[config.mk]
export PLATFORM = asap7
export DESIGN_NAME = c17_rr_sched
export DESIGN_NICKNAME = d
export VERILOG_FILES = /design/src/rtl/c17_rr_sched.sv
export SDC_FILE = /design/constraint.sdc
export NUM_CORES = 1
export LEC_CHECK = 0
export ABC_AREA = 1
export BUFFER_PORTS_ARGS = -buffer_cell BUFx2_ASAP7_75t_R
export CAP_MARGIN = 5
export CORE_ASPECT_RATIO = 0.5
export CORE_MARGIN = 1.2
export CORE_UTILIZATION = 56
export CORNER = BC
export CTS_CLUSTER_SIZE = 28
export DETAILED_ROUTE_END_ITERATION = 12
export PLACE_DENSITY = 0.83
export REMOVE_ABC_BUFFERS = 1
export SLEW_MARGIN = 20
export SYNTH_ARGS = -nofsm -noshare
export SYNTH_HDL_FRONTEND = slang
export SYNTH_SLANG_ARGS = --single-unit
[constraint.sdc]
# times in ps, capacitances in fF
create_clock -name clock -period 302 [get_ports clock]
set_input_delay 0 -clock clock [delete_from_list [all_inputs] [get_ports clock]]
set_output_delay 0 -clock clock [all_outputs]
set_load 5 [all_outputs]
[src/rtl/c17_rr_sched.sv]
// Round-robin scheduler feeding one shared c17 stage with 2-credit result buffer.
// Optional perf counters: define C17_SCHED_PERF_EN.
module c17_rr_sched #(
  parameter int NREQ = 4,
  parameter int IDW  = 2
) (
  input  logic              clock,
  input  logic              reset_n,
  input  logic [NREQ-1:0]   req_valid,
  output logic [NREQ-1:0]   req_ready,
  input  logic [5*NREQ-1:0] req_data,
  input  logic              flush,
  output logic              c17_1,
  output logic              c17_2,
  output logic              c17_3,
  output logic              c17_6,
  output logic              c17_7,
  input  logic              c17_22,
  input  logic              c17_23,
  output logic              rsp_valid,
  input  logic              rsp_ready,
  output logic [IDW-1:0]    rsp_id,
  output logic [1:0]        rsp_data
`ifdef C17_SCHED_PERF_EN
  ,
  output logic [15:0]       perf_issued,
  output logic [15:0]       perf_stall
`endif
);

  typedef enum logic [1:0] {
    ST_RUN,
    ST_HOLD,
    ST_FLUSH
  } state_t;

  state_t r_state;
  state_t w_state_nxt;

  logic           r_s1_v;
  logic           r_s1_b7;
  logic [IDW-1:0] r_s1_id;
  logic [IDW-1:0] r_ptr;
  logic [1:0]     r_cnt;
  logic [IDW-1:0] r_h_id;
  logic [1:0]     r_h_d;
  logic [IDW-1:0] r_t_id;
  logic [1:0]     r_t_d;

  logic           w_pop;
  logic           w_push;
  logic [1:0]     w_occ;
  logic [1:0]     w_load;
  logic           w_can;
  logic           w_hit;
  logic [IDW-1:0] w_gid;
  logic           w_issue;
  logic [4:0]     w_slice;
  logic [1:0]     w_cnt_nxt;
  logic [1:0]     w_res;
  int             w_j;

  assign w_pop  = (r_cnt != 2'd0) & rsp_ready & ~flush;
  assign w_push = r_s1_v & ~flush;
  assign w_occ  = {1'b0, r_s1_v} + r_cnt;
  assign w_load = w_occ - {1'b0, w_pop};
  // A pop in this cycle hands its credit straight to a new issue.
  assign w_can  = reset_n & ~flush
                & (r_state != ST_FLUSH)
                & (w_load <= 2'd1);

  always_comb begin
    w_hit = 1'b0;
    w_gid = '0;
    w_j   = 0;
    for (int i = 0; i < NREQ; i++) begin
      w_j = int'(r_ptr) + i;
      if (w_j >= NREQ) w_j = w_j - NREQ;
      if (!w_hit && req_valid[w_j]) begin
        w_hit = 1'b1;
        w_gid = IDW'(w_j);
      end
    end
  end

  assign w_issue = w_can & w_hit;
  assign w_slice = req_data[5*int'(w_gid) +: 5];
  assign w_res   = {c17_23, c17_22};

  assign req_ready = w_issue ? (NREQ'(1) << w_gid) : '0;
  assign c17_1     = w_issue & w_slice[0];
  assign c17_2     = w_issue & w_slice[1];
  assign c17_3     = w_issue & w_slice[2];
  assign c17_6     = w_issue & w_slice[3];
  assign c17_7     = r_s1_b7;
  assign rsp_valid = (r_cnt != 2'd0);
  assign rsp_id    = r_h_id;
  assign rsp_data  = r_h_d;

  always_comb begin
    w_cnt_nxt = r_cnt;
    if (flush) begin
      w_cnt_nxt = 2'd0;
    end else begin
      w_cnt_nxt = r_cnt + {1'b0, w_push}
                - {1'b0, w_pop};
    end
  end

  always_comb begin
    w_state_nxt = ST_RUN;
    unique case (1'b1)
      flush: w_state_nxt = ST_FLUSH;
      ((w_cnt_nxt + {1'b0, w_issue}) == 2'd2):
        w_state_nxt = ST_HOLD;
      default: w_state_nxt = ST_RUN;
    endcase
  end

  always_ff @(posedge clock or negedge reset_n) begin
    if (!reset_n) begin
      r_state <= ST_RUN;
      r_s1_v  <= 1'b0;
      r_s1_b7 <= 1'b0;
      r_s1_id <= '0;
      r_ptr   <= '0;
      r_cnt   <= 2'd0;
      r_h_id  <= '0;
      r_h_d   <= 2'd0;
      r_t_id  <= '0;
      r_t_d   <= 2'd0;
    end else begin
      r_state <= w_state_nxt;
      r_s1_v  <= w_issue;
      r_s1_b7 <= w_issue & w_slice[4];
      if (w_issue) begin
        r_s1_id <= w_gid;
        r_ptr   <= (w_gid == IDW'(NREQ-1))
                 ? '0 : w_gid + 1'b1;
      end
      r_cnt <= w_cnt_nxt;
      if (w_pop) begin
        r_h_id <= r_t_id;
        r_h_d  <= r_t_d;
      end
      // Head slot takes the push when empty or when it is draining.
      if (w_push) begin
        if (r_cnt == 2'd0 ||
            (r_cnt == 2'd1 && w_pop)) begin
          r_h_id <= r_s1_id;
          r_h_d  <= w_res;
        end else begin
          r_t_id <= r_s1_id;
          r_t_d  <= w_res;
        end
      end
    end
  end

`ifdef C17_SCHED_PERF_EN
  logic [15:0] r_perf_iss;
  logic [15:0] r_perf_stl;
  logic        w_stall;

  assign w_stall     = (|req_valid) & ~w_can;
  assign perf_issued = r_perf_iss;
  assign perf_stall  = r_perf_stl;

  always_ff @(posedge clock or negedge reset_n) begin
    if (!reset_n) begin
      r_perf_iss <= 16'd0;
      r_perf_stl <= 16'd0;
    end else begin
      if (w_issue && r_perf_iss != 16'hFFFF)
        r_perf_iss <= r_perf_iss + 16'd1;
      if (w_stall && r_perf_stl != 16'hFFFF)
        r_perf_stl <= r_perf_stl + 16'd1;
    end
  end
`endif

endmodule

Word level (Yosys, flattened, before mapping)

Cells that the tools add are included.

Bits in registers: 18
Input port bits: 30
Output and inout bits: 14
Word-level logic and storage cells: 98

$add $sub $neg: 13
Multipliers: 1
Order comparisons: 9
Equal/unequal tests: 4
Shift-type cells: 2
Mux-type cells: 34
Bitwise logic cells: 14
Reduce and logical (&&, ||, !) cells: 11

Operators with widths:

| operator            | number |
|---|---|
| $lt 32x4->1 const B | 4 |
| $mux 32             | 4 |
| $mux 2              | 12 |
| $shiftx 20x6->5     | 1 |
| $and 1x1->1         | 12 |
| $mux 1              | 12 |
| $sub 3x3->4 const B | 3 |
| $ge 3x3->1 const B  | 3 |
| $bmux 1 s2          | 4 |
| $add 2x2->3 const B | 2 |
| $mul 3x2->5 const A | 1 |
| $add 2x1->2         | 2 |
| $eq 2x2->1 const B  | 2 |
| $logic_and 1x1->1   | 4 |
| $mux 4              | 1 |
| $pmux 2 s2          | 1 |
| $shl 1x2->4 const A | 1 |
| $sub 2x1->2         | 2 |
| $sub 2x3->4 const B | 1 |
| $add 2x1->3 const B | 1 |
| $ge 2x3->1 const B  | 1 |
| $logic_not 1->1     | 3 |
| $add 1x2->2         | 1 |
| $add 2x1->2 const B | 1 |
| 8 further kinds     | 9 |

Depth between registers and ports, before layout

Gate-level depths: netlist (run 1).

Depth after elaboration: 19
Mapped depth: 13

Worst setup path after synthesis (run 1)

No wires, ideal clock.

Path type: flip-flop to flip-flop
Start: register r_cnt[0]
End: register r_s1_b7, in the netlist c17_7
Arrival time: 205.4 ps
Slack: 81.7 ps
Stages on the path, launching flop included: 11
Path buffers: 0
Period minus slack after synthesis: 220.3 ps
Path through: DFFASRHQNx1 -> NAND2x2 -> AND3x4 -> NOR2x1 -> OAI21x1 -> INVx1 -> NAND2x1 -> NAND2x2 -> NOR2x2 -> OAI21x1 -> NAND2x2

Cells in the longest elaborated chain, start to end: 8

Ends and longest elaborated chain:

| item                      | line | text |
|---|---|---|
| start, declared           | 44   | `logic [1:0] r_cnt;` |
| start signal, assigned    | 141  | `r_cnt <= w_cnt_nxt;` |
| $reduce_bool 2->1         | n/a  |  |
| net rsp_valid             | 20   | `output logic rsp_valid,` |
| $and 1x1->1 (2 in series) | 63   | `assign w_pop = (r_cnt != 2'd0) & rsp_ready & ~flush;` |
| $sub 2x1->2               | 66   | `assign w_load = w_occ - {1'b0, w_pop};` |
| $le 2x1->1                | 70   | `& (w_load <= 2'd1);` |
| $and 1x1->1               | 70   |  |
| $and 1x1->1               | 86   | `assign w_issue = w_can & w_hit;` |
| $and 1x1->1               | 135  | `r_s1_b7 <= w_issue & w_slice[4];` |
| end signal, assigned      | 135  |  |
| end, declared             | 41   | `logic r_s1_b7;` |

The timed path passes the listed nets, and every way through them passes these cells.
A chain may end at the register's enable or synchronous reset.

Worst setup path after layout (run 1)

Start: register r_ptr[0]
End: output port c17_2

Cells in the longest elaborated chain, start to end: 18

Ends and longest elaborated chain:

| item                                                                 | line | text |
|---|---|---|
| start, declared                                                      | 43   | `logic [IDW-1:0] r_ptr;` |
| start signal, assigned                                               | 138  | `r_ptr <= (w_gid == IDW'(NREQ-1))` |
| parallel branches: the longest is 17 deep, another holds $sub 3x3->4 | n/a  |  |
| $and 1x1->1 (*)                                                      | 92   | `assign c17_2 = w_issue & w_slice[1];` |
| end, declared                                                        | 14   | `output logic c17_2,` |

Every way passes the cells marked *. The select of a mux whose other input is x is not followed.

==> results of run 1 <==
## path summary, 6_finish.rpt
kind | from | to | slack [ps] | depth (start not counted)
setup reg to reg | r_ptr[0] | c17_7 | 27 | 13
hold / removal | c17_23 | rsp_data[1] | 1 | 4
hold reg to reg | r_s1_id[0] | r_s1_id[0] | 43 | 1
min in group asynchronous | reset_n | r_t_d[0] | 7 | 4
max in group asynchronous | reset_n | r_t_id[0] | 281 | 4
setup / recovery | r_ptr[0] | c17_2 | 8 | 12
## cell type report
class                   instances  area (um^2)  share of cell area
multi-input cells             143        16.27              0.5129
flip-flops and latches         18        6.823              0.2151
repair buffers                 63        4.680              0.1475
inverters                      37        1.779             0.05607
well taps                      34       0.9914             0.03125
tie cells                      18       0.7873             0.02482
clock buffers                   4       0.3937             0.01241
## Yosys cell counts (2+ instances only)
cell	number
AND3x1	8
NAND2x2	14
XOR2x2	2
AOI21x1	15
NOR2x1	22
OAI21x1	19
NAND3x1	2
AO21x1	4
OA21x2	9
NOR2x2	9
NAND2x1	16
NOR3x1	4
AO221x1	4
INVx1	34
AND2x2	6
DFFASRHQNx1	18
## cell families after synthesis
kind of cell           count (synthesis)  share of synthesized area
AO/OA/AOI/OAI                         54                     0.2406
XOR/XNOR                               5                    0.03235
buffers and inverters                 42                    0.09932
flip-flops                            18                     0.2656
other                                  1                   0.001703
AND/OR/NAND/NOR                       84                     0.3604
## repair_timing
| action | CTS | global route |
|---|---|---|
| hold buffers | 14 | 0 |
| setup buffers | 0 | 4 |
| gates resized for setup | 0 | 0 |
| setup endpoints to repair | 0 | 6 |
| hold endpoints to repair | 24 | 0 |
## power by group
part | switching [mW] | total, mW | internal (mW) | leakage, nW
logic | 0.422 | 0.657 | 0.234 | 15.0
registers | 0.0182 | 0.139 | 0.120 | 2.03
clock network | 0.0282 | 0.0565 | 0.0283 | 0.283
total | 0.469 | 0.852 | 0.383 | 17.3
## sequential cells by signal (all words and copies together) (netlist names)
| signal | flops |
|---|---|
| r_state | 2 |
| r_t_id | 2 |
| rsp_data | 2 |
| r_t_d | 2 |
| r_ptr | 2 |
| rsp_id | 2 |
| c17_7 | 1 |
| r_cnt | 2 |
| r_s1_v | 1 |
| r_s1_id | 2 |
## critical path: stages, from the launching register on
cell	delay, ps
DFFASRHQNx1	41
BUFx3	26
INVx8	14
NAND2x2	11
AOI21x1	17
NOR2x2	17
NAND2x1	13
AOI21x1	21
INVx2	28
AND3x1	25
OAI21x1	10
NAND2x2	10
BUFx2	20
## layer usage
| layer | global-route usage | wire (um) |
|---|---|---|
| M7 | 0 | 0 |
| M6 | 0 | 0 |
| M5 | 0.02779 | 28 |
| M4 | 0.01353 | 38 |
| M3 | 0.1499 | 230 |
| M2 | 0.1451 | 170 |
## per-stage QoR
stage	util	TNS, ps	instance area, um^2	power, mW
2_1_floorplan	-	0	25.66	0.6968
3_3_place_gp	0.6868	0	29.96	0.7709
3_5_place_dp	0.6868	0	29.96	0.7801
4_1_cts	0.7193	0	31.38	0.8412
5_1_grt	0.7273	-12.08	31.73	0.8878
6_report	0.7273	0	31.73	0.8518
==> results.json, run 1 <==
{
  "grt_setup_unrepaired": "true",
  "gp_congestion": 0.5391,
  "coreArea_um2": 43.62,
  "fp.dieW_um": 11.98,
  "clk_path_buf_depth": 2,
  "drv_slew": 0,
  "fp-row-count": 17,
  "ys_seq_area_frac": 0.2656,
  "cp-end-kind": "primary output",
  "cts_buffers": 3,
  "synth.area.top_cells": "DFFASRHQNx1 27%, OAI21x1 8.6%, NAND2x2 7.9%, NOR2x1 7.5%, AOI21x1 6.8%",
  "fin_hold_ws_ps": 1.391,
  "cts_sinks": 18,
  "yosys_register_bits": 18,
  "final_common_cell": "BUFx2",
  "setup_viol": 0,
  "drcViolationCount": 0,
  "dp_cells": 295,
  "critPathArrivalTime_ps": 294,
  "die_h_um": 7.189,
  "grt_pass1_wl_um": 807,
  "wl_per_cell_um": 1.473,
  "synth_ff_type": "DFFASRHQNx1",
  "path_clk_slew_ps": 23,
  "netlist_area_um2": 25.69,
  "dr.pass1.iters": 2,
  "slew_headroom": 0.8206,
  "worst_slew_pin_slew_ps": 57.40,
  "die_area_um2": 86.11,
  "final_cell_mix": "60 x BUFx2, 34 x INVx1, 22 x NOR2x1",
  "timing.final.crit_period_ps": 293.6,
  "io_pins": 44,
  "period_share": 0.9722,
  "area_growth_pct": 23.50,
  "yosysTopAreaCell": "DFFASRHQNx1",
  "irDropWorstVdd_mv": 8.555,
  "hold_path_class": "input pin to flop",
  "p_per_area_nw_per_um2": 26850,
  "vias": 1905,
  "antennaDiodeCount": 0,
  "insertion_delay_ps": 33,
  "initial_core_util": 0.5889,
  "hpwl_um": 385.6,
  "fmax_mhz": 3406,
  "ys_warn_count": 1,
  "drv_cap": 0,
  "fin_skew_ps": 2.569,
  "synthCells": 204,
  "cp.required_ps": 302,
  "worstSetupPathType": "flop to primary output",
  "synth_area_per_cell_um2": 0.1259,
  "ys_types": 34,
  "outcome": "completed",
  "post-place-ws_ps": 46.34,
  "grt_use_total": 0.06939,
  "hold_viol": 0,
  "nets": 314,
  "grt_max_degree": 19,
  "p_leak_nw": 17.35,
  "nFillCells": 239,
  "viasPerCell": 6.009,
  "worst_setup_path_start_kind": "flop",
  "ant_nets": 0,
  "crit_fanout": 10,
  "finalWirelength_um": 467,
  "cts_tree": "done",
  "portBuffers": 43,
  "h-tree-depth": 1,
  "fin_ws_ps": 8.386,
  "dr.first_iter.drc_count": 72,
  "grt_pass1_vias": 1952,
  "clock-root-buffer": "BUFx2",
  "synth_top_area_share": 0.2656,
  "async_flop_share": 1.000,
  "layout.cells.non_filler": 317,
  "overflow": 0,
  "drive_above_1_share": 0.4064
}
Power figures use the tool's default switching activity.
==> run 2: changes to the inputs <==
- BUFFER_PORTS_ARGS: -buffer_cell BUFx2_ASAP7_75t_R -> unset
- CORE_UTILIZATION: 56 -> 60
- DONT_BUFFER_PORTS: unset -> 1
- PLACE_DENSITY: 0.83 -> 0.78
==> run 2 against run 1 <==
Register-to-register slack about the same. Non-clock buffer count is 40 lower. Worst setup slack improved by 11 ps. Final cell count decreased by 13%. Core utilization fell by 0.34 points. Sequential cell count unchanged. Clock skew rose by 0.11 ps. Cell area is 9.5% lower.
==> results.json, run 2 (same netlist as run 1, synthesis figures left out) <==
{
  "portBuffers": 0,
  "clock-root-buffer": "BUFx2",
  "cts_buffers": 3,
  "fp-row-count": 16,
  "regArea_um2": 6.823,
  "fmax_mhz": 3535,
  "ant_nets": 0,
  "cp_top_family": "simple AND/OR/NAND/NOR gates",
  "viasPerCell": 6.327,
  "tns_ps": 0,
  "drcViolationCount": 0,
  "rr_startpoint": "r_ptr[0]",
  "gp_congestion": 0.5234,
  "final_cell_mix": "34 x INVx1, 23 x BUFx2, 22 x NOR2x1",
  "irDropWorstVdd_mv": 8.088,
  "dp_cells": 251,
  "min_from": "req_data[19]",
  "nFillCells": 212,
  "grt_setup_unrepaired": "false",
  "cp.required_ps": 302,
  "p_per_area_nw_per_um2": 28500,
  "slowest_delay_ps": 42,
  "drv_cap": 0,
  "dr.pass1.iters": 3,
  "clk_path_buf_depth": 2,
  "grt_max_degree": 19,
  "insertion_delay_ps": 33,
  "worstPathCellList": "BUFx3 > XOR2x1 > OAI21x1 > NAND2x1 > OAI21x1 > NOR2x2 > NOR2x1 > NAND2x2 > NOR2x1",
  "coreArea_um2": 39.66,
  "slew_headroom": 0.8136,
  "dr_wl_m4_um": 53,
  "fp.dieW_um": 11.65,
  "initial_core_util": 0.6478,
  "dr.first_iter.drc_count": 37,
  "worst_setup_path_start_kind": "flop",
  "layout.cells.non_filler": 275,
  "hpwl_um": 365.8,
  "h-tree-depth": 1,
  "antennaDiodeCount": 0,
  "cts_sinks": 18,
  "worst_slew_pin_slew_ps": 59.64,
  "drive_above_1_share": 0.3086,
  "finalWirelength_um": 445,
  "routed-wl-m3_um": 199,
  "die_h_um": 7.027,
  "fin_ws_ps": 19.14,
  "highest_layer": "M5",
  "setup_viol": 0,
  "outcome": "completed",
  "period_share": 0.9366,
  "fin_skew_ps": 2.674,
  "final_common_cell": "INVx1",
  "grt_pass1_vias": 1714,
  "r2r_cells": 13,
  "post-place-ws_ps": 49.62,
  "m2_length_um": 163,
  "grt_use_total": 0.07126,
  "multi_input_area_um2": 16.27,
  "io_pins": 44,
  "wl_per_cell_um": 1.618,
  "slowest_stage": "DFFASRHQNx1",
  "die_area_um2": 81.89,
  "regToRegSetupSlack_ps": 28,
  "overflow": 0,
  "worst_r2r_endpoint": "c17_7",
  "cp-end-kind": "primary output",
  "timing.final.crit_period_ps": 282.9,
  "hold_path_class": "input pin to flop",
  "timing.critical_path.buf_inv": 1,
  "cts_tree": "done",
  "min_to": "c17_7",
  "utilization": 0.7239,
  "drv_slew": 0,
  "whs_path_depth": 5,
  "critPathArrivalTime_ps": 283,
  "p_leak_nw": 15.41,
  "worstSetupPathType": "flop to primary output",
  "grt_pass1_wl_um": 774,
  "vias": 1740,
  "nets": 274,
  "crit_fanout": 11,
  "path_clk_slew_ps": 23,
  "area_growth_pct": 11.75,
  "hold_viol": 0
}
-- run 2: power by group --
part,switching (mW),internal [mW]
registers,0.0209,0.121
logic,0.410,0.211
clock network,0.0274,0.0283
-- run 2: area by class of cell --
type,instances,area share
repair buffers,23,0.05993
multi-input cells,143,0.5668
clock buffers,4,0.01371
tie cells,18,0.02743
inverters,37,0.06196
well taps,32,0.03250
flip-flops and latches,18,0.2377
-- run 2: per-layer routing --
metal	up-vias	global-route usage
M7	-	0
M6	0	0
M5	0	0.02814
M4	25	0.02584
M3	96	0.1309
M2	912	0.1640
M1	707	-
-- run 2: repair_timing --
action | in CTS | in global routing
resized for setup | 0 | 0
hold endpoints to repair | 27 | 0
setup endpoints to repair | 0 | 0
setup buffers | 0 | 0
hold buffers | 20 | 0
-- run 2: metrics by stage --
| step | power, mW | hold WS, ps | cell area [um^2] |
|---|---|---|---|
| 2_1_floorplan | 0.6968 | -16.90 | 25.66 |
| 3_3_place_gp | 0.7404 | -16.50 | 26.86 |
| 3_5_place_dp | 0.7499 | -16.46 | 26.86 |
| 4_1_cts | 0.8210 | 0.7557 | 28.71 |
| 5_1_grt | 0.8540 | 1.649 | 28.71 |
| 6_report | 0.8181 | 1.108 | 28.71 |
-- run 2: tightest hold or removal path, cell delays in order --
cell and delay [ps]:
AND3x1 11, OAI21x1 8, BUFx2 13, NAND2x2 5, BUFx2 12
-- run 2: worst max path at each step --
stage | to | start | cells past startpoint | slack [ps]
floorplan | r_ptr[0] | r_ptr[0] | 8 | 15
global placement | r_ptr[0] | r_ptr[0] | 9 | 56
detailed placement | r_ptr[0] | r_ptr[0] | 9 | 50
CTS | req_ready[1] | r_ptr[0] | 9 | 20
global route | req_ready[1] | r_ptr[0] | 11 | 7
finish | req_ready[1] | r_ptr[0] | 9 | 19
==> run 3: changes to the inputs <==
- CORE_UTILIZATION: 60 -> 55
- PLACE_DENSITY: 0.78 -> 0.73
==> run 3 against run 2 <==
Non-clock buffer count shrank 1. Count of clock-buffer cells in the layout unchanged. Total power shrank 0.36%. Largest power group unchanged. Highest routed layer unchanged. Worst hold slack improved by 0.62 ps.
==> results.json, run 3 (same netlist as run 1, synthesis figures left out) <==
{
  "outcome": "completed",
  "slowest_stage": "DFFASRHQNx1",
  "path_clk_slew_ps": 22,
  "insertion_delay_ps": 33,
  "grt_pass1_vias": 1752,
  "clk_path_buf_depth": 2,
  "tns_ps": 0,
  "worstPathCellList": "XOR2x1 > OAI21x1 > NAND2x1 > OAI21x1 > NOR2x2 > NOR2x1 > NAND2x2 > NOR2x1",
  "switchingPower_mw": 0.4581,
  "grt_setup_unrepaired": "false",
  "m2_length_um": 172,
  "critPathArrivalTime_ps": 286,
  "cts_sinks": 18,
  "die_h_um": 7.233,
  "post-place-ws_ps": 48.09,
  "h-tree-depth": 1,
  "nFillCells": 253,
  "worst_r2r_endpoint": "c17_7",
  "fin_hold_ws_ps": 1.728,
  "wl_per_cell_um": 1.601,
  "fp-row-count": 17,
  "swShare": 0.5620,
  "setup_viol": 0,
  "dr_wl_m4_um": 41,
  "vias": 1714,
  "gp_congestion": 0.5215,
  "dr.pass1.iters": 2,
  "cts_buffers": 3,
  "final_common_cell": "INVx1",
  "grt_pass1_wl_um": 763,
  "crit_fanout": 11,
  "hold_path_class": "input pin to flop",
  "critical_path.endpoint": "req_ready[1]",
  "worstSetupPathType": "flop to primary output",
  "period_share": 0.9479,
  "cts_tree": "done",
  "nets": 273,
  "finalWirelength_um": 442,
  "routed-wl-m3_um": 200,
  "p_int_mw": 0.3570,
  "drv_slew": 0,
  "fin_ws_ps": 15.74,
  "regToRegSetupSlack_ps": 27,
  "hold_viol": 0,
  "dr.first_iter.drc_count": 22,
  "irDropWorstVdd_mv": 9.020,
  "fin_skew_ps": 2.103,
  "dp_cells": 252,
  "drive_above_1_share": 0.3058,
  "die_area_um2": 87.27,
  "cp_top_family": "simple AND/OR/NAND/NOR gates",
  "rr_startpoint": "r_ptr[1]",
  "cp.required_ps": 302,
  "p_per_area_nw_per_um2": 28420,
  "grt_use_total": 0.06567,
  "cp-end-kind": "primary output",
  "pwr-share-clk": 0.069,
  "r2r_cells": 11,
  "power_frac_comb": 0.753,
  "antennaDiodeCount": 0,
  "area_growth_pct": 11.63,
  "final_cell_mix": "34 x INVx1, 23 x BUFx2, 22 x NOR2x1",
  "utilization": 0.6500,
  "worst_setup_path_start_kind": "flop",
  "p_leak_nw": 15.34,
  "coreArea_um2": 44.12,
  "slowest_delay_ps": 69,
  "whs_path_depth": 4,
  "startpoint": "r_ptr[1]",
  "ant_nets": 0,
  "worst_slew_pin_slew_ps": 63.96,
  "fmax_mhz": 3493,
  "fp.dieW_um": 12.07,
  "hpwl_um": 371.8,
  "grt_max_degree": 19,
  "drcViolationCount": 0,
  "viasPerCell": 6.210,
  "slew_headroom": 0.8001,
  "io_pins": 44,
  "clock-root-buffer": "BUFx2",
  "drv_cap": 0,
  "portBuffers": 0,
  "overflow": 0,
  "timing.critical_path.buf_inv": 0,
  "cp.depth": 8,
  "p_seq_frac": 0.178,
  "layout.cells.non_filler": 276,
  "initial_core_util": 0.5823,
  "timing.final.crit_period_ps": 286.3
}
==> run 3: cell count changes in the layout (fill, tap and decap cells not counted), sizes merged <==
cell | previous run | this run
BUF | 27 | 26
==> run 3: final cells by class <==
class,count,area (um^2),area share
Clock buffer,4,0.3937,0.01373
Inverter,37,1.779,0.06202
Tie cell,18,0.7873,0.02745
Tap cell,34,0.9914,0.03457
Multi-Input combinational cell,143,16.27,0.5674
Timing Repair Buffer,22,1.633,0.05694
Sequential cell,18,6.823,0.2379
==> run 3: worst min-delay path by stage <==
| stage | startpoint | to | slack, ps |
|---|---|---|---|
| after floorplan | reset_n | c17_7 | -17 |
| after global placement | reset_n | r_cnt[1] | -16 |
| after detailed placement | reset_n | r_cnt[1] | -16 |
| after CTS | req_data[19] | c17_7 | 0.6 |
| after global routing | c17_23 | rsp_data[1] | 0.7 |
| final | c17_23 | rsp_data[1] | 2 |
==> run 3: what timing repair did <==
item	CTS	global route
gates resized for setup	0	0
setup buffers	0	0
endpoints found under the hold margin	27	0
hold buffers	20	0
==> run 3: per-layer routing <==
| metal | up-vias | GRT usage | share of wire |
|---|---|---|---|
| M1 | 705 | - | - |
| M2 | 901 | 0.1397 | 0.39 |
| M3 | 82 | 0.1329 | 0.45 |
| M4 | 26 | 0.02458 | 0.093 |
| M5 | 0 | 0.02375 | 0.061 |
| M6 | 0 | 0 | 0 |
| M7 | - | 0 | 0 |
==> run 3: worst reg2reg max path, stage delays in order (launching register included) <==
cell,delay (ps)
DFFASRHQNx1,69
XOR2x1,34
OAI21x1,18
NAND2x1,21
OAI21x1,13
NOR2x2,24
OA21x2,26
BUFx2,14
OAI21x1,7
BUFx2,17
NAND2x2,7
BUFx2,12
==> run 3: per-stage QoR <==
| step | area, um^2 | total power, mW |
|---|---|---|
| floorplan | 25.66 | 0.6968 |
| detailed placement | 26.83 | 0.7482 |
| finish | 28.68 | 0.8151 |
| global route | 28.68 | 0.8514 |
| CTS | 28.68 | 0.8197 |
| global placement | 26.83 | 0.7390 |
==> run 3: power by group through the flow <==
stage	sequential, mW	clock, mW	combinational (mW)
5_1_grt	0.148	0.0601	0.644
3_3_place_gp	0.148	0	0.591
6_report	0.145	0.0559	0.614
2_1_floorplan	0.159	0	0.538
4_1_cts	0.146	0.0574	0.616
3_5_place_dp	0.148	0	0.600
